## config.mk

```make
export PLATFORM = ihp-sg13g2
export DESIGN_NAME = mux_scan
export DESIGN_NICKNAME = d
export VERILOG_FILES = /design/src/rtl/mux_scan.sv
export SDC_FILE = /design/constraint.sdc
export NUM_CORES = 1
export LEC_CHECK = 0
export BUFFER_PORTS_ARGS = -buffer_cell sg13g2_buf_1
export CORE_MARGIN = 17
export CORE_UTILIZATION = 35
export CTS_CLUSTER_DIAMETER = 150
export DETAILED_ROUTE_END_ITERATION = 16
export GPL_ROUTABILITY_DRIVEN = 0
export PLACE_DENSITY_LB_ADDON = 0.12
export SETUP_SLACK_MARGIN = 0.05
export SKIP_CTS_REPAIR_TIMING = 1
export SLEW_MARGIN = 20
export SYNTH_ARGS = -nofsm -noshare
export SYNTH_HDL_FRONTEND = slang
export SYNTH_SLANG_ARGS = --single-unit
```

## constraint.sdc

```tcl
create_clock -name clk -period 1.6 [get_ports clk]
set_input_delay 0.08 -clock clk [delete_from_list [all_inputs] [get_ports clk]]
set_output_delay 0.08 -clock clk [all_outputs]
set_load 0.1 [all_outputs]
```

## src/rtl/mux_scan.sv

```systemverilog
// mux_scan: registered N-channel multiplexer with manual select and an
// auto-scan mode that dwells DWELL cycles on each channel.
//
// Optional feature macro: MUX_SCAN_PARITY_EN
//   When defined, adds output m_par, the even parity of the loaded data.
//   It is registered alongside m, resets to 0 and holds whenever m holds.
//
// state     | meaning
// ----------+-----------------------------------------------------------
// ST_MANUAL | m loads channel s each cycle; out-of-range s flags err
// ST_SCAN   | m tracks the current scan channel; dwell counter runs
// ST_FROZEN | hold asserted: m, ch, scan position and dwell all frozen
//
// The next state is a pure function of hold/mode, and the load at each
// edge acts on that decision. So the first edge that sees mode=1 already
// loads scan channel 0, and the first edge that sees hold=1 freezes.

module mux_scan #(
   parameter  int WIDTH = 8,
   parameter  int NCH   = 4,
   parameter  int DWELL = 16,
   localparam int SELW  = (NCH <= 2) ? 1 : $clog2(NCH)
) (
   input  logic                   clk,
   input  logic                   rst_n,
   input  logic [NCH*WIDTH-1:0]   x,
   input  logic [SELW-1:0]        s,
   input  logic                   mode,
   input  logic                   hold,
   output logic [WIDTH-1:0]       m,
   output logic                   m_valid,
   output logic [SELW-1:0]        ch,
   output logic                   wrap,
   output logic                   err
`ifdef MUX_SCAN_PARITY_EN
   ,
   output logic                   m_par
`endif
);

   localparam int              DWW     = (DWELL <= 2) ? 1 : $clog2(DWELL);
   localparam logic [SELW:0]   NCH_L   = (SELW+1)'(NCH);
   localparam logic [SELW-1:0] LAST_CH = SELW'(NCH - 1);
   localparam logic [DWW-1:0]  LAST_DW = DWW'(DWELL - 1);

   typedef enum logic [1:0] {
      ST_MANUAL = 2'd0,
      ST_SCAN   = 2'd1,
      ST_FROZEN = 2'd2
   } state_t;

   state_t state;
   state_t nxt;

   // Scan position: the channel loaded by the last scan cycle and how many
   // further loads it has had (0..DWELL-1). scan_run is low until the first
   // scan load after reset or after any manual cycle, so a new scan always
   // begins at channel 0; it survives FROZEN so a resume continues in place.
   logic [SELW-1:0]  pos_ch;
   logic [DWW-1:0]   dw_cnt;
   logic             scan_run;

   logic             fresh;
   logic [SELW-1:0]  scan_sel;
   logic [DWW-1:0]   dw_nxt;
   logic             pos_wrap;
   logic             man_ok;
   logic             load;
   logic [SELW-1:0]  sel;
   logic [WIDTH-1:0] sel_data;

   // Next-state decision: hold dominates, then mode.
   always_comb begin
      nxt = ST_MANUAL;
      if (hold) begin
         nxt = ST_FROZEN;
      end else if (mode) begin
         nxt = ST_SCAN;
      end
   end

   // Scan stepping: pick the channel to load this cycle and the next dwell count.
   always_comb begin
      fresh    = (state == ST_MANUAL) || !scan_run;
      scan_sel = pos_ch;
      dw_nxt   = dw_cnt + 1'b1;
      pos_wrap = 1'b0;
      if (fresh) begin
         scan_sel = '0;
         dw_nxt   = '0;
      end else if (dw_cnt == LAST_DW) begin
         dw_nxt = '0;
         if (pos_ch == LAST_CH) begin
            scan_sel = '0;
            pos_wrap = 1'b1;
         end else begin
            scan_sel = pos_ch + 1'b1;
         end
      end
   end

   // Channel selection and load qualification.
   always_comb begin
      man_ok = ({1'b0, s} < NCH_L);
      sel    = (nxt == ST_SCAN) ? scan_sel : s;
      load   = (nxt == ST_SCAN) || ((nxt == ST_MANUAL) && man_ok);
      sel_data = '0;
      for (int k = 0; k < NCH; k++) begin
         if (sel == SELW'(k)) begin
            sel_data = x[k*WIDTH +: WIDTH];
         end
      end
   end

   // State register.
   always_ff @(posedge clk or negedge rst_n) begin
      if (!rst_n) begin
         state <= ST_MANUAL;
      end else begin
         state <= nxt;
      end
   end

   // Data register: m and ch only change on a successful load.
   always_ff @(posedge clk or negedge rst_n) begin
      if (!rst_n) begin
         m  <= '0;
         ch <= '0;
      end else if (load) begin
         m  <= sel_data;
         ch <= sel;
      end
   end

`ifdef MUX_SCAN_PARITY_EN
   // Parity of the loaded word, kept in lockstep with m.
   always_ff @(posedge clk or negedge rst_n) begin
      if (!rst_n) begin
         m_par <= 1'b0;
      end else if (load) begin
         m_par <= ^sel_data;
      end
   end
`endif

   // Per-cycle status flags.
   always_ff @(posedge clk or negedge rst_n) begin
      if (!rst_n) begin
         m_valid <= 1'b0;
         wrap    <= 1'b0;
         err     <= 1'b0;
      end else begin
         m_valid <= load;
         wrap    <= (nxt == ST_SCAN) && pos_wrap;
         err     <= (nxt == ST_MANUAL) && !man_ok;
      end
   end

   // Scan position: advance in SCAN, discard in MANUAL, hold in FROZEN.
   always_ff @(posedge clk or negedge rst_n) begin
      if (!rst_n) begin
         pos_ch   <= '0;
         dw_cnt   <= '0;
         scan_run <= 1'b0;
      end else begin
         case (nxt)
            ST_SCAN: begin
               pos_ch   <= scan_sel;
               dw_cnt   <= dw_nxt;
               scan_run <= 1'b1;
            end
            ST_MANUAL: begin
               pos_ch   <= '0;
               dw_cnt   <= '0;
               scan_run <= 1'b0;
            end
            default: begin
               pos_ch   <= pos_ch;
               dw_cnt   <= dw_cnt;
               scan_run <= scan_run;
            end
         endcase
      end
   end

endmodule

```

## ihp-sg13g2_excerpts/config.mk

```make
# From ihp-sg13g2/config.mk (excerpt)
# A value set with ?= is a default, which the design's own settings replace.
export DONT_USE_CELLS += \
sg13g2_lgcp_1 \
sg13g2_sighold \
sg13g2_slgcp_1 \
sg13g2_dfrbp_2
export CORE_MARGIN ?= 17.5
export PLACE_DENSITY ?= 0.65
export MIN_ROUTING_LAYER    ?= Metal2
export MAX_ROUTING_LAYER    ?= Metal5
```

## ihp-sg13g2_excerpts/tech.lef

```lef
# From ihp-sg13g2/lef/sg13g2_tech.lef (excerpt)
LAYER Metal2
  TYPE ROUTING ;
  DIRECTION VERTICAL ;
  PITCH 0.48 ;
  WIDTH 0.20 ;
END Metal2
LAYER Metal3
  TYPE ROUTING ;
  DIRECTION HORIZONTAL ;
  PITCH 0.42 ;
  WIDTH 0.20 ;
END Metal3
LAYER Metal4
  TYPE ROUTING ;
  DIRECTION VERTICAL ;
  PITCH 0.48 ;
  WIDTH 0.20 ;
END Metal4
LAYER Metal5
  TYPE ROUTING ;
  DIRECTION HORIZONTAL ;
  PITCH 0.42 ;
  WIDTH 0.20 ;
END Metal5
# From ihp-sg13g2/lef/sg13g2_stdcell.lef (excerpt)
SITE CoreSite
  CLASS CORE ;
  SIZE 0.48 BY 3.78 ;
END CoreSite
```

## ihp-sg13g2_excerpts/setRC.tcl

```tcl
# From ihp-sg13g2/setRC.tcl (excerpt)
# Resistance in kohm and capacitance in pF, per um of wire. Final timing uses extracted values instead.
set_layer_rc -layer Metal2 -resistance 2.53519E-03 -capacitance 1.69121E-04
set_layer_rc -layer Metal3 -resistance 1.54329E-03 -capacitance 1.82832E-04
set_layer_rc -layer Metal4 -resistance 6.31424E-04 -capacitance 1.66454E-04
set_layer_rc -layer Metal5 -resistance 6.84051E-04 -capacitance 8.57431E-05
set_wire_rc -signal -resistance 2.07259E-03 -capacitance 1.73072E-04
set_wire_rc -clock -resistance 2.48603E-03 -capacitance 1.44812E-04
```

## ihp-sg13g2_excerpts/cells.lib

```liberty
/* Parts of the Liberty data used for synthesis and timing (excerpt, values as in the source).
   Cells: for some kinds of gate, the type with the most instances after synthesis of run 1. Some
   cells of the worst setup path after layout of run 1 are included. Delay tables are given for some
   arcs of that path, cut to the rows and columns near its slews and loads. Of an arc's conditions,
   only those that set its delay on the path are kept. Other cells, attributes and tables are
   omitted. */
/* ihp-sg13g2/lib/sg13g2_stdcell_typ_1p20V_25C.lib */
library (sg13g2_stdcell_typ_1p20V_25C) {
  delay_model : table_lookup;
  capacitive_load_unit (1,pf);
  leakage_power_unit : "1pW";
  time_unit : "1ns";
  voltage_unit : "1V";
  nom_temperature : 25;
  nom_voltage : 1.2;
  operating_conditions (sg13g2_stdcell_typ_1p20V_25C) {
    process : 1;
    temperature : 25;
    voltage : 1.2;
  }
  lu_table_template (TIMING_DELAY_7x7ds1) {
    variable_1 : input_net_transition;
    variable_2 : total_output_net_capacitance;
  }
  cell (sg13g2_a22oi_1) {
    area : 10.8486;
    pin (Y) {
      direction : "output";
      function : "!((A1*A2)+(B1*B2))";
      max_capacitance : 0.3;
      timing () {
        related_pin : "B1";
        timing_sense : negative_unate;
        timing_type : combinational;
        when : "(A1 * !A2)";
        cell_fall (TIMING_DELAY_7x7ds1) {
          index_1 ("0.0186, 0.0966, 0.174");
          index_2 ("0.001, 0.0234");
          values ( \
            "0.0392895, 0.132523", \
            "0.0650739, 0.169775", \
            "0.0807496, 0.201356" \
          );
        }
      }
    }
    pin (A1) {
      direction : "input";
      capacitance : 0.00310361;
    }
    pin (A2) {
      direction : "input";
      capacitance : 0.00309569;
    }
    pin (B1) {
      direction : "input";
      capacitance : 0.00303787;
    }
    pin (B2) {
      direction : "input";
      capacitance : 0.00301539;
    }
  }
  cell (sg13g2_and4_1) {
    area : 14.5152;
    pin (X) {
      direction : "output";
      function : "(A*B*C*D)";
      max_capacitance : 0.3;
      timing () {
        related_pin : "B";
        timing_sense : positive_unate;
        timing_type : combinational;
        cell_rise (TIMING_DELAY_7x7ds1) {
          index_1 ("0.0966, 0.174");
          index_2 ("0.001, 0.0234, 0.039");
          values ( \
            "0.157046, 0.240545, 0.285983", \
            "0.18056, 0.26552, 0.311143" \
          );
        }
      }
    }
    pin (A) {
      direction : "input";
      capacitance : 0.00236977;
    }
    pin (B) {
      direction : "input";
      capacitance : 0.00249579;
    }
    pin (C) {
      direction : "input";
      capacitance : 0.00249119;
    }
    pin (D) {
      direction : "input";
      capacitance : 0.00249915;
    }
  }
  cell (sg13g2_buf_1) {
    area : 7.2576;
    pin (X) {
      direction : "output";
      function : "A";
      max_capacitance : 0.3;
      timing () {
        related_pin : "A";
        timing_sense : positive_unate;
        timing_type : combinational;
        cell_rise (TIMING_DELAY_7x7ds1) {
          index_1 ("0.0966, 0.174, 0.3294, 0.6408");
          index_2 ("0.0234, 0.039, 0.0648");
          values ( \
            "0.149228, 0.192875, 0.26469", \
            "0.170779, 0.214343, 0.286279", \
            "0.202704, 0.246186, 0.317797", \
            "0.249008, 0.292117, 0.363637" \
          );
        }
      }
    }
    pin (A) {
      direction : "input";
      capacitance : 0.00226339;
    }
  }
  cell (sg13g2_dfrbpq_1) {
    area : 48.9888;
    cell_leakage_power : 510.516;
    pin (Q) {
      direction : "output";
      function : "IQ";
      max_capacitance : 0.3;
      timing () {
        related_pin : "CLK";
        timing_sense : non_unate;
        timing_type : rising_edge;
        cell_rise (TIMING_DELAY_7x7ds1) {
          index_1 ("0.0186, 0.0966");
          index_2 ("0.0234, 0.039");
          values ( \
            "0.221556, 0.264872", \
            "0.259702, 0.303134" \
          );
        }
      }
    }
    pin (CLK) {
      direction : "input";
      capacitance : 0.00276968;
    }
    pin (D) {
      direction : "input";
      capacitance : 0.00141962;
    }
    pin (RESET_B) {
      direction : "input";
      capacitance : 0.00508666;
    }
    ff (IQ,IQN) {
      clear : "RESET_B'";
      clocked_on : "CLK";
      next_state : "D";
    }
  }
  cell (sg13g2_inv_1) {
    area : 5.4432;
    cell_leakage_power : 63.0032;
    pin (Y) {
      direction : "output";
      function : "!(A)";
      max_capacitance : 0.3;
    }
    pin (A) {
      direction : "input";
      capacitance : 0.00286745;
    }
  }
  cell (sg13g2_mux2_1) {
    area : 18.144;
    cell_leakage_power : 246.339;
    pin (X) {
      direction : "output";
      function : "(!S*A0)+(S*A1)";
      max_capacitance : 0.3;
      timing () {
        related_pin : "S";
        timing_sense : negative_unate;
        timing_type : combinational;
        when : "(A0 * !A1)";
        cell_fall (TIMING_DELAY_7x7ds1) {
          index_1 ("0.0186, 0.0966, 0.174");
          index_2 ("0.001, 0.0234, 0.039");
          values ( \
            "0.138607, 0.204684, 0.240811", \
            "0.171992, 0.237997, 0.274246", \
            "0.193266, 0.259153, 0.295551" \
          );
        }
      }
    }
    pin (A0) {
      direction : "input";
      capacitance : 0.00278055;
    }
    pin (A1) {
      direction : "input";
      capacitance : 0.00288461;
    }
    pin (S) {
      direction : "input";
      capacitance : 0.00505031;
    }
  }
  cell (sg13g2_nand2_1) {
    area : 7.2576;
    cell_leakage_power : 81.2456;
    pin (Y) {
      direction : "output";
      function : "!(A*B)";
      max_capacitance : 0.3;
      timing () {
        related_pin : "B";
        timing_sense : negative_unate;
        timing_type : combinational;
        cell_rise (TIMING_DELAY_7x7ds1) {
          index_1 ("0.0186, 0.0966");
          index_2 ("0.001, 0.0234");
          values ( \
            "0.0264791, 0.090237", \
            "0.0522366, 0.133473" \
          );
        }
      }
    }
    pin (A) {
      direction : "input";
      capacitance : 0.00288593;
    }
    pin (B) {
      direction : "input";
      capacitance : 0.00297812;
    }
  }
  cell (sg13g2_o21ai_1) {
    area : 9.072;
    cell_leakage_power : 126.64;
    pin (Y) {
      direction : "output";
      function : "!((A1+A2)*B1)";
      max_capacitance : 0.3;
    }
    pin (A1) {
      direction : "input";
      capacitance : 0.00337155;
    }
    pin (A2) {
      direction : "input";
      capacitance : 0.0033406;
    }
    pin (B1) {
      direction : "input";
      capacitance : 0.00320963;
    }
  }
}
```

After elaboration in Yosys (flattened, before gate mapping)
Index checks and enable logic that the tools add are counted.
Cells by class
  equality and inequality tests: 6
  $add $sub $neg: 2
  reduce and logical (&&, ||, !) cells: 8
  mux-type cells: 18
Operator list (number)
  $mux W8: 4
  $mux W2: 5
  $mux W4: 2
  $pmux W4 S2: 1
  $eq A2 B2 Y1 const B: 3
  $logic_not A2 Y1: 3
  $add A4 B1 Y4 const B: 1
  $eq A2 B1 Y1 const B: 2
  $eq A4 B4 Y1 const B: 1
  $mux W1: 4
  $pmux W2 S2: 1
  $add A2 B1 Y2 const B: 1
  $logic_or A1 B1 Y1: 2
  $pmux W1 S2: 1
  $reduce_bool A2 Y1: 1
  $logic_and A1 B1 Y1: 1
  $logic_not A1 Y1: 1
Storage, ports and cells
  register bits: 21
  logic and storage cells: 42

Logic depth before layout (Yosys ltp)
Gate-level depths: netlist of run 1.
  word-level depth: 10
  gate-level depth with buffers: 9
  mapped depth without buffers: 6

Worst setup path after synthesis of run 1
No wires, ideal clock.
  path kind: register to register
  start point: register dw_cnt[0]
  end point: register m[1]
  buffers on the path: 2
  period minus slack after synthesis: 1.134 ns
  slack: 0.466 ns
  stages on the path, launching flop included: 9
  setup time: 0.127 ns
  data arrival time: 1.007 ns
  path through: dfrbpq_1 > and4_1 > buf_2 > a22oi_1 > a22oi_1 > buf_8 > mux2_1 > nand2_1 > nand3_1
Between the ends
  longest elaborated chain between the ends: 9
RTL lines
  from (decl): line 60  | logic [DWW-1:0] dw_cnt;
  from (signal assigned): line 169  | dw_cnt <= dw_nxt;
  from (signal assigned): line 179  | dw_cnt <= dw_cnt;
  $eq A4 B4 Y1 *: line 91  | end else if (dw_cnt == LAST_DW) begin
  $mux W2 *: line 91
  $mux W2 *: line 88  | if (fresh) begin
  $mux W2 *: line 105  | sel = (nxt == ST_SCAN) ? scan_sel : s;
  $logic_not A2 Y1: line 109  | if (sel == SELW'(k)) begin
  $mux W8 (3 in a row): line 109
  $mux W8 *: line 109
  to (signal assigned): line 130  | m <= sel_data;
  to (decl): line 30  | output logic [WIDTH-1:0] m,
Every way passes the cells marked *; elsewhere a longest branch is shown, timed or not.
A chain may end at the register's enable or synchronous reset.

Worst setup path after layout of run 1
  start point: register dw_cnt[0]
  end point: register m[7]
Same word-level chain as after synthesis.

Cells and area after synthesis of run 1, for the excerpt's cell types
Instances and area
  dfrbpq_1: number 21, area of all instances 1028.8 µm²
  nand2_1: number 14, area of all instances 101.6 µm²
  inv_1: number 12, area of all instances 65.3 µm²
  mux2_1: number 9, area of all instances 163.3 µm²
  o21ai_1: number 8, area of all instances 72.6 µm²
  a22oi_1: number 7, area of all instances 75.9 µm²
  buf_1: number 3, area of all instances 21.8 µm²
  and4_1: number 1, area of all instances 14.5 µm²
  types not in the excerpt (22): number 55, area of all instances 640.5 µm²
  total: number 130, area of all instances 2184.3 µm²

Cell delays on the worst setup path of the routed design of run 1
Loads are pin plus wire capacitance. Wire resistance can move a delay away from a plain table lookup.
Launch
  path kind: register to register
  launch clock arrival: 0.1893 ns
Arcs
  dfrbpq_1: timing arc CLK to Q, transitions rise to rise, wire delay to the input 0.0000 ns, input slew 0.0432 ns, fanout 7, load capacitance 0.0268 pF, arc delay 0.2427 ns
  and4_1: timing arc B to X, transitions rise to rise, wire delay to the input 0.0002 ns, input slew 0.1143 ns, fanout 6, load capacitance 0.0294 pF, arc delay 0.2635 ns
  a22oi_1: timing arc B1 to Y, transitions rise to fall, wire delay to the input 0.0003 ns, input slew 0.1362 ns, fanout 1, load capacitance 0.0037 pF, arc delay 0.0868 ns
  a22oi_1: timing arc B2 to Y, transitions fall to rise, wire delay to the input 0.0000 ns, input slew 0.0609 ns, fanout 4, load capacitance 0.0253 pF, arc delay 0.2115 ns
  buf_1: timing arc A to X, transitions rise to rise, wire delay to the input 0.0004 ns, input slew 0.2409 ns, fanout 4, load capacitance 0.0242 pF, arc delay 0.1865 ns
  mux2_1: timing arc S to X, transitions rise to fall, wire delay to the input 0.0003 ns, input slew 0.1061 ns, fanout 1, load capacitance 0.0045 pF, arc delay 0.1849 ns
  nand2_1: timing arc B to Y, transitions fall to rise, wire delay to the input 0.0000 ns, input slew 0.0385 ns, fanout 1, load capacitance 0.0049 pF, arc delay 0.0450 ns
  nand3_1: timing arc C to Y, transitions rise to fall, wire delay to the input 0.0000 ns, input slew 0.0361 ns, fanout 1, load capacitance 0.0028 pF, arc delay 0.0742 ns
At the end point
  data arrival time: 1.4858 ns
  required time: 1.6697 ns
  slack: 0.1839 ns

==> results of run 1 <==
[registers in the layout, indices dropped and copies added (netlist names)]
signal and cells:
state 2, scan_run 1, dw_cnt 4, wrap 1
m_valid 1, m 8, pos_ch 2, ch 2
[layer usage]
layer   vias to the layer above  part of all wire [%]  track usage (%)
Metal2                      427                    54             12.4
Metal4                        0                   1.3                0
Metal3                        8                    44             7.68
Metal5                        -                     0                0
Metal1                      583                     -                -
[power by group]
| group | total (mW) | switching [mW] | internal (mW) |
|---|---|---|---|
| registers | 0.765 | 0.0145 | 0.750 |
| logic | 0.259 | 0.187 | 0.0716 |
| clock network | 0.240 | 0.119 | 0.121 |
| total | 1.26 | 0.320 | 0.943 |
[worst reg2reg max path: cells and delay by family, from the launching register on]
| kind | cells | stage delay (ns) |
|---|---|---|
| muxes | 1 | 0.19 |
| and+or+nand+nor | 3 | 0.38 |
| DFF | 1 | 0.24 |
| buffers and inverters | 1 | 0.19 |
| AOI/OAI and AO/OA | 2 | 0.30 |
[final cells by class]
class	instances	area share, %
Timing Repair Buffer	59	17.1
Tie cell	1	0.279
Clock buffer	5	2.79
Inverter	12	2.51
Clock inverter	3	0.627
Sequential cell	21	39.5
Multi-Input combinational cell	89	37.2
[placed cells by master, fill, tap and decap left out]
cell type	synthesis	final
buf_1	3	58
dfrbpq_1	21	21
inv_1	12	15
nand2_1	14	14
mux2_1	9	9
o21ai_1	8	8
nor2_1	8	8
a22oi_1	7	7
nor2b_1	6	6
nand3_1	6	6
a21oi_1	5	5
buf_4	1	5
a21oi_2	4	4
a221oi_1	4	4
and2_1	3	3
a21o_1	3	3
nor3_1	2	2
xor2_1	2	2
nand2b_2	1	1
or2_2	1	1
and4_1	1	1
nand4_1	1	1
nor2_2	1	1
xnor2_1	1	1
nor3_2	1	1
nor4_2	1	1
tielo	1	1
buf_8	1	1
[worst paths after layout]
check                                     end             startpoint  slack (ns)  cells past startpoint
max in group asynchronous    m[5]$_DFFE_PN0P_                  rst_n        1.12                      2
min                          m[1]$_DFFE_PN0P_                   x[9]        0.06                      3
min reg2reg                 ch[0]$_DFFE_PN0P_      ch[0]$_DFFE_PN0P_        0.30                      2
min in group asynchronous  state[0]$_DFF_PN0_                  rst_n        0.18                      1
max reg2reg                  m[7]$_DFFE_PN0P_  dw_cnt[0]$_DFFE_PN0P_        0.18                      7
max                          m[7]$_DFFE_PN0P_  dw_cnt[0]$_DFFE_PN0P_        0.18                      7
[cell families (layout without fill, tap and decap cells)]
family | Yosys count | count (layout)
xor+xnor | 3 | 3
compound gates | 31 | 31
buf+inv | 19 | 79
flops | 21 | 21
mux | 9 | 9
other cells | 1 | 1
simple gates | 46 | 46
[stage by stage]
stage | power [mW] | hold slack, ns | std cells | area, sq um
final | 1.26 | 0.0609 | 190 | 2600
after global routing | 1.32 | 0.0568 | 190 | 2600
after CTS | 1.28 | 0.0543 | 190 | 2600
after detailed placement | 1.03 | 0.262 | 182 | 2510
after global placement | 1.03 | 0.255 | 182 | 2510
after floorplan | 0.978 | 0.112 | 130 | 2180
==> metrics.md, run 1 <==
| Metric | Value |
|---|---|
| Max VDD drop | 0.00428 V |
| Register area | 1030 sq um |
| Setup CP Type | flip-flop to flip-flop |
| 1st-iter DRT viols | 65 |
| Largest net degree at the start of global routing | 9 |
| Taps Inserted | 0 |
| Die area | 12,800 sq um |
| Compound-gate portion of the synthesized area | 15.9% |
| Fillers | 385 |
| Startpoint types | flip-flop |
| Crit path arrival time | 1.49 ns |
| Area added between synthesis and finish | 19.2% |
| Die Ht | 113 um |
| Yosys warning total | 1 |
| Simple-Gate Fraction of Synth Area | 18.9% |
| Dpl ws | 0.191 ns |
| Core area | 5950 sq um |
| Wl on Metal2 | 2380 um |
| Sum Neg Setup Slack | 0 ns |
| Avg WL per Cell | 23.1 um |
| # setup viols final | 0 |
| CTS sink count | 21 |
| Power density over cell area | 485 nW/um^2 |
| Final Critical Period | 1.42 ns |
| Largest family of logic cells by synthesized area | simple AND/OR/NAND/NOR gates |
| I/O Pins | 51 |
| Primary FF master, synth | dfrbpq_1 |
| Crit-path max FO | 7 |
| DP Wirelength | 3660 um |
| Worst-margin pin slew | 0.433 ns |
| Post-synthesis mux area share | 7.48% |
| CP endpoint kind | flip-flop |
| 1st-pass router iterations | 4 |
| Number of max-fanout violations in the final report | 0 |
| Max-slew violation count | 0 |
| Critical-path top delay cell | and4_1 |
| Residual DRC | 0 |
| Via-to-Cell Ratio | 5.36 |
| Required time of the critical path | 1.67 ns |
| Top cell by count, worst path | a22oi_1 |
| Distinct cells, synth | 30 |
| CTS Buf Count | 5 |
| Util after Layout | 43.8% |
| CTS tree | done |
| Mapped Cells | 130 |
| Tot GR Track Use | 4.89% |
| Most frequent cell after synthesis | dfrbpq_1 |
| Routed Antenna Nets | 0 |
| Rows | 20 |
| Setup slack after layout | 0.184 ns |
| Maximum clock path buffer count | 2 |
| Worst-skew pair later-pin latency | 0.19 ns |
| Unrepaired setup endpoints after global routing | no |
| Max Cap Violations | 0 |
| CTS root buf | buf_4 |
| Fin crit share | 88.5% |
| CP Buf/Inv Count | 1 |
| Most instantiated cells after synthesis | 21 x dfrbpq_1, 14 x nand2_1, 12 x inv_1 |
| CTS H-tree depth | 2 |
| Status | finished, final reports clean |
| Routed wl Metal4 | 58 um |
| Seq/Total Area, Yosys | 47.1% |
| Clock transition at the registers of the reported paths | 0.04 ns |
| Fmax | 706 MHz |
| Vias | 1,018 |
| Post-Route WL | 4390 um |
| Clk_skew | 0.00191 ns |
| Hold WC Path Type | input port to flip-flop |
| Initial Util | 36.7% |
| Post-synthesis cell area | 2180 sq um |
| Gr ovfl total | 0 |
| Leading area contributor after synthesis | dfrbpq_1 |
| Rel. slew slack | 82.7% |
| Final hold violations | 0 |
| Post-synth net total | 168 |
| Initial antenna violation count | 0 |
| Die width | 113 um |
| First-pass GRT wire length | 6670 um |
| # diodes | 0 |
| Leakage | 218 nW |
| Flops & latches, synth | 21 |
| Area of the multi-input gates | 969 sq um |
| Slowest cell delay on critical path | 0.26 ns |
| Worst path cell trace | and4_1 -> a22oi_1 -> a22oi_1 -> buf_1 -> mux2_1 -> nand2_1 -> nand3_1 |
| Top-area cell type share of the netlist area | 47.1% |
| Vias in the first global route | 1,111 |
| Avg Inst Size Synth | 16.8 sq um |
| Nets | 227 |
| Synth top area cells | dfrbpq_1 47%, mux2_1 7.5%, nand2_1 4.7% |
| Area share of xor/xnor cells in the synthesized design | 1.99% |
| Delay-heaviest family, CP | simple AND/OR/NAND/NOR gates |
| Proportion of layout cells with a drive suffix above 1 | 7.89% |
| WL Metal3 | 1950 um |
| Number of port buffers | 49 |
No activity file was read; power rests on OpenSTA's default activity.
==> inputs of run 2 (changes only) <==
PLACE_DENSITY_LB_ADDON = unset   (was 0.12)
==> metrics.md, run 2 (synthesis gave the netlist of run 1 again) <==
| Metric | Value |
|---|---|
| Status | finished, final reports clean |
| I/O Pins | 51 (unchanged) |
| # diodes | 0 (unchanged) |
| Initial antenna violation count | 0 (unchanged) |
| Slowest cell delay on critical path | 0.27 ns (about the same) |
| Die Ht | 113 um (unchanged) |
| # setup viols final | 0 (unchanged) |
| CP endpoint kind | flip-flop |
| Via-to-Cell Ratio | 5.55 (+3.5%) |
| Clock transition at the registers of the reported paths | 0.04 ns (about the same) |
| Sum Neg Setup Slack | 0 ns (unchanged) |
| # placed instances | 182 (unchanged) |
| WL Metal3 | 2190 um (+12%) |
| Wl on Metal2 | 2290 um (-4.0%) |
| Area added between synthesis and finish | 18.5% |
| Initial Util | 36.7% (unchanged) |
| CP Buf/Inv Count | 1 (unchanged) |
| Gr ovfl total | 0 (unchanged) |
| CTS root buf | buf_4 |
| 1st-iter DRT viols | 79 (+22%) |
| Delay-heaviest family, CP | simple AND/OR/NAND/NOR gates |
| Setup slack after layout | 0.200 ns (+0.0165 ns) |
| First-pass GRT wire length | 7400 um (+11%) |
| Largest net degree at the start of global routing | 9 (unchanged) |
| Vias in the first global route | 1,196 (+7.7%) |
| Vias | 1,054 (+3.5%) |
| Crit path arrival time | 1.46 ns (-0.03 ns) |
| Rel. slew slack | 82.6% (-0.11 points) |
| Top cell by count, worst path | a22oi_1 |
| Hold WC Path Type | input port to flip-flop |
| Final hold violations | 0 (unchanged) |
| Largest regs | m (8), dw_cnt (4) |
| Avg WL per Cell | 24.1 um (+4.2%) |
| Number of port buffers | 49 (unchanged) |
| Critical-path top delay cell | and4_1 |
| Max FFs per register | 8 (unchanged) |
| Max-slew violation count | 0 (unchanged) |
| Nets | 227 (unchanged) |
| Largest Register | m |
| Unrepaired setup endpoints after global routing | no |
| CTS Buf Count | 5 (unchanged) |
| CTS sink count | 21 (unchanged) |
| CTS H-tree depth | 2 (unchanged) |
| Max Cap Violations | 0 (unchanged) |
| Tot GR Track Use | 5.36% (+0.48 points) |
| Proportion of layout cells with a drive suffix above 1 | 7.89% (unchanged) |
| Commonest non-fill, non-tap cell in the layout | buf_1 |
| Crit-path max FO | 7 (unchanged) |
| Worst-skew pair later-pin latency | 0.19 ns (about the same) |
| Fin crit share | 87.5% (-1.0 points) |
| CTS tree | done |
| Hold_ws | 0.0621 ns (+0.00116 ns) |
| Clk_skew | 0.00182 ns (-0.0000920 ns) |
| 1st-pass router iterations | 4 (unchanged) |
| Worst-margin pin slew | 0.436 ns (+0.00277 ns) |
| Maximum clock path buffer count | 2 (unchanged) |
| DP Wirelength | 3820 um (+4.5%) |
| Most frequent cells in the layout | 58 x buf_1, 21 x dfrbpq_1, 15 x inv_1 |
| Util after Layout | 43.5% (-0.24 points) |
| Final Critical Period | 1.40 ns (-0.0165 ns) |
| Worst path cell trace | and4_1 -> a22oi_1 -> a22oi_1 -> buf_1 -> mux2_1 -> nor2b_1 -> a221oi_1 |
| Die width | 113 um (unchanged) |
| Post-Route WL | 4570 um (+4.2%) |
| Number of max-fanout violations in the final report | 0 (unchanged) |
| Core area | 5950 sq um (unchanged) |
| Routed wl Metal4 | 94 um (+62%) |
| Fillers | 372 (-3.4%) |
| Required time of the critical path | 1.66 ns (about the same) |
| Die area | 12,800 sq um (unchanged) |
| Leakage | 219 nW (+0.47%) |
| Power density over cell area | 487 nW/um^2 (+0.34%) |
| Non-Filler Instances | 190 (unchanged) |
| Max VDD drop | 0.00536 V (+25%) |
| Residual DRC | 0 (unchanged) |
| Dpl ws | 0.224 ns (+0.0331 ns) |
| Rows | 20 (unchanged) |
| Routed Antenna Nets | 0 (unchanged) |
| Fmax | 714 MHz (+1.2%) |
| Taps Inserted | 0 (unchanged) |
| Setup CP Type | flip-flop to flip-flop |
| Startpoint types | flip-flop |
run 2: changes by cell type in the layout (fill, tap and decap cells not counted):
cell	delta
buf_8	-1
buf_2	+1
run 2: final timing paths:
| path | slack (ns) | start | end | depth (start not counted) |
|---|---|---|---|---|
| setup / recovery | 0.20 | dw_cnt[0]$_DFFE_PN0P_ | m[5]$_DFFE_PN0P_ | 7 |
| hold / removal | 0.06 | x[14] | m[6]$_DFFE_PN0P_ | 3 |
| setup reg to reg | 0.20 | dw_cnt[0]$_DFFE_PN0P_ | m[5]$_DFFE_PN0P_ | 7 |
| hold reg to reg | 0.30 | ch[0]$_DFFE_PN0P_ | ch[0]$_DFFE_PN0P_ | 2 |
| max in group asynchronous | 1.08 | rst_n | m[6]$_DFFE_PN0P_ | 2 |
| min in group asynchronous | 0.24 | rst_n | wrap$_DFF_PN0_ | 1 |
run 2: metal layers:
layer	global-route usage, %	share of wire (%)	vias up
Metal4	0.151	2.1	0
Metal5	0	0	-
Metal1	-	-	581
Metal2	12.9	50	457
Metal3	8.83	48	16
run 2: layout make-up:
type / instances / area (sq um) / share of cell area [%]
tie cells: 1 / 7.26 / 0.280
repair buffers: 59 / 430 / 16.6
clock buffers: 5 / 72.6 / 2.80
flip-flops and latches: 21 / 1030 / 39.7
multi-input cells: 89 / 969 / 37.4
inverters: 12 / 65.3 / 2.52
clock inverters: 3 / 16.3 / 0.631
run 2: metrics by stage:
step | power (mW) | area [sq um]
2_1_floorplan | 0.978 | 2180
3_3_place_gp | 1.03 | 2500
3_5_place_dp | 1.03 | 2500
4_1_cts | 1.27 | 2590
5_1_grt | 1.31 | 2590
6_report | 1.26 | 2590
run 2: power by group:
part | internal (mW) | switching (mW) | total (mW)
clock | 0.121 | 0.116 | 0.237
combinational | 0.0689 | 0.189 | 0.258
sequential | 0.751 | 0.0153 | 0.766
total | 0.940 | 0.320 | 1.26
run 2: tightest hold or removal path: stages:
cell and delay [ns]:
buf_1 0.05, nand2_1 0.03, nand3_1 0.05
==> inputs of run 3 (changes only) <==
CORE_MARGIN = unset   (was 17)
GPL_TIMING_DRIVEN = 0   (was unset)
==> metrics.md, run 3 (synthesis gave the netlist of run 1 again) <==
| Metric | Value |
|---|---|
| Most frequent cells in the layout | 58 x buf_1, 17 x dfrbpq_1, 15 x inv_1 |
| Power Internal | 0.958 mW (+1.9%) |
| Setup CP Type | flip-flop to flip-flop |
| Clk_skew | 0.00306 ns (+0.00124 ns) |
| Final hold violations | 0 (unchanged) |
| 1st-pass router iterations | 4 (unchanged) |
| Power density over cell area | 468 nW/um^2 (-3.9%) |
| Die width | 114 um (+0.88%) |
| Initial Util | 36.7% (unchanged) |
| Required time of the critical path | 1.65 ns (about the same) |
| Dpl ws | -0.197 ns (-0.421 ns) |
| CP endpoint kind | flip-flop |
| Routed Antenna Nets | 0 (unchanged) |
| Crit path launch | dw_cnt[2]$_DFFE_PN0P_ |
| Final Critical Period | 1.40 ns (+0.00351 ns) |
| Hold WC Path Type | input port to flip-flop |
| Status | finished, final reports clean |
| Sum Neg Setup Slack | 0 ns (unchanged) |
| I/O Pins | 51 (unchanged) |
| Worst-margin pin slew | 0.428 ns (-0.00848 ns) |
| Rel. slew slack | 82.9% (+0.34 points) |
| Maximum clock path buffer count | 2 (unchanged) |
| Nets | 233 (+2.6%) |
| DP Wirelength | 3760 um (-1.7%) |
| Routed wl Metal4 | 58 um (-38%) |
| Tot GR Track Use | 5.27% (-0.093 points) |
| Largest net degree at the start of global routing | 9 (unchanged) |
| Taps Inserted | 0 (unchanged) |
| Area added between synthesis and finish | 25.4% |
| Crit-path max FO | 8 (+1) |
| Max Cap Violations | 0 (unchanged) |
| P_sw | 0.324 mW (+1.2%) |
| Number of port buffers | 49 (unchanged) |
| Residual DRC | 0 (unchanged) |
| Vias in the first global route | 1,245 (+4.1%) |
| Non-Filler Instances | 196 (+3.2%) |
| Fin crit share | 87.7% (+0.22 points) |
| Hold Path Stages | 3 (unchanged) |
| Initial antenna violation count | 0 (unchanged) |
| Via-to-Cell Ratio | 5.40 (-2.6%) |
| # setup viols final | 0 (unchanged) |
| Largest regs | m (8), dw_cnt (4) |
| Vias | 1,059 (+0.47%) |
| CTS H-tree depth | 2 (unchanged) |
| CTS sink count | 21 (unchanged) |
| R2R depth | 10 (+3) |
| Largest Register | m |
| Clock power frac | 18.6% (-0.2 points) |
| CTS tree | done |
| WL Metal3 | 2270 um (+3.5%) |
| # placed instances | 187 (+2.7%) |
| Start of the worst register-to-register path | dw_cnt[2]$_DFFE_PN0P_ |
| Switching Fraction | 25.3% (-0.14 points) |
| Die area | 13,000 sq um (+1.8%) |
| Leakage | 213 nW (-2.8%) |
| Sequential fraction of design power | 59.7% (-1.1 points) |
| Commonest non-fill, non-tap cell in the layout | buf_1 |
| R2R setup slack | 0.20 ns (about the same) |
| Gr ovfl total | 0 (unchanged) |
| First-pass GRT wire length | 7540 um (+1.9%) |
| # diodes | 0 (unchanged) |
| Combinational cell fraction of total power | 21.7% (+1.2 points) |
| Number of max-fanout violations in the final report | 0 (unchanged) |
| 1st-iter DRT viols | 96 (+22%) |
| Startpoint types | flip-flop |
| Rows | 20 (unchanged) |
| Max VDD drop | 0.00157 V (-71%) |
| CTS root buf | buf_4 |
| Core area | 5950 sq um (unchanged) |
| Die Ht | 114 um (+0.88%) |
| Worst-skew pair later-pin latency | 0.19 ns (about the same) |
| Crit path arrival time | 1.45 ns (about the same) |
| Max FFs per register | 8 (unchanged) |
| Avg WL per Cell | 23.2 um (-3.6%) |
| CTS Buf Count | 5 (unchanged) |
| Wl on Metal2 | 2220 um (-2.8%) |
| Fmax | 713 MHz (-0.25%) |
| Clock transition at the registers of the reported paths | 0.04 ns (about the same) |
| Proportion of layout cells with a drive suffix above 1 | 12.2% (+4.4 points) |
| Setup slack after layout | 0.197 ns (-0.00351 ns) |
| Reg-to-Reg End | m[3]$_DFFE_PN0P_ |
| Post-Route WL | 4550 um (-0.55%) |
| CP Capture Point | m[3]$_DFFE_PN0P_ |
| Max-slew violation count | 0 (unchanged) |
| Unrepaired setup endpoints after global routing | no |
==> run 3: cell count changes in the layout (fill, tap and decap cells not counted) <==
cell,before,now
dlygate4sd3_1,0,1
buf_4,5,8
dfrbpq_2,0,4
buf_2,1,0
buf_8,0,2
buf_16,0,1
dfrbpq_1,21,17
==> run 3: power by group through the flow <==
stage	sequential (mW)	combinational, mW	clock, mW
finish	0.765	0.278	0.239
floorplan	0.886	0.0913	0
global placement	0.772	0.265	0
global route	0.768	0.300	0.272
detailed placement	0.773	0.274	0
CTS	0.765	0.275	0.246
==> run 3: routing by layer <==
| layer | track usage (%) | share of wire [%] | vias to the layer above |
|---|---|---|---|
| Metal2 | 11.8 | 49 | 453 |
| Metal4 | 0.111 | 1.3 | 0 |
| Metal1 | - | - | 594 |
| Metal5 | 0 | 0 | - |
| Metal3 | 9.38 | 50 | 12 |
==> run 3: metrics by stage <==
step	total power [mW]	instance area (sq um)	hold WS [ns]	util (%)
5_1_grt	1.34	2740	0.0712	46.0
3_3_place_gp	1.04	2540	0.185	42.7
3_5_place_dp	1.05	2600	0.191	43.7
4_1_cts	1.29	2690	-0.00610	45.2
2_1_floorplan	0.978	2180	0.112	-
6_report	1.28	2740	0.0655	46.0
==> run 3: area by class of cell <==
type | instances | area, sq um
multi-input combinational | 89 | 969
clock inverter | 3 | 16.3
clock buffer | 5 | 72.6
fill | 369 | 3210
buffer | 7 | 120
tie | 1 | 7.26
inverter | 12 | 65.3
sequential | 21 | 1040
timing repair buffer | 58 | 454
==> run 3: worst max-delay path, stage by stage (launching register included) <==
cell	delay, ns
dfrbpq_2	0.21
and4_1	0.16
buf_4	0.11
a22oi_1	0.07
a22oi_1	0.13
buf_8	0.11
buf_8	0.09
buf_16	0.07
buf_4	0.11
a21oi_2	0.06
a221oi_1	0.13
==> run 3: how the worst min path moves through the flow <==
stage / end / slack (ns) / from
floorplan: state[1]$_DFF_PN0_ / 0.11 / hold
global placement: state[1]$_DFF_PN0_ / 0.19 / hold
detailed placement: state[1]$_DFF_PN0_ / 0.19 / hold
CTS: state[1]$_DFF_PN0_ / -0.006 / hold
global route: m[6]$_DFFE_PN0P_ / 0.07 / x[14]
finish: m[6]$_DFFE_PN0P_ / 0.07 / x[14]
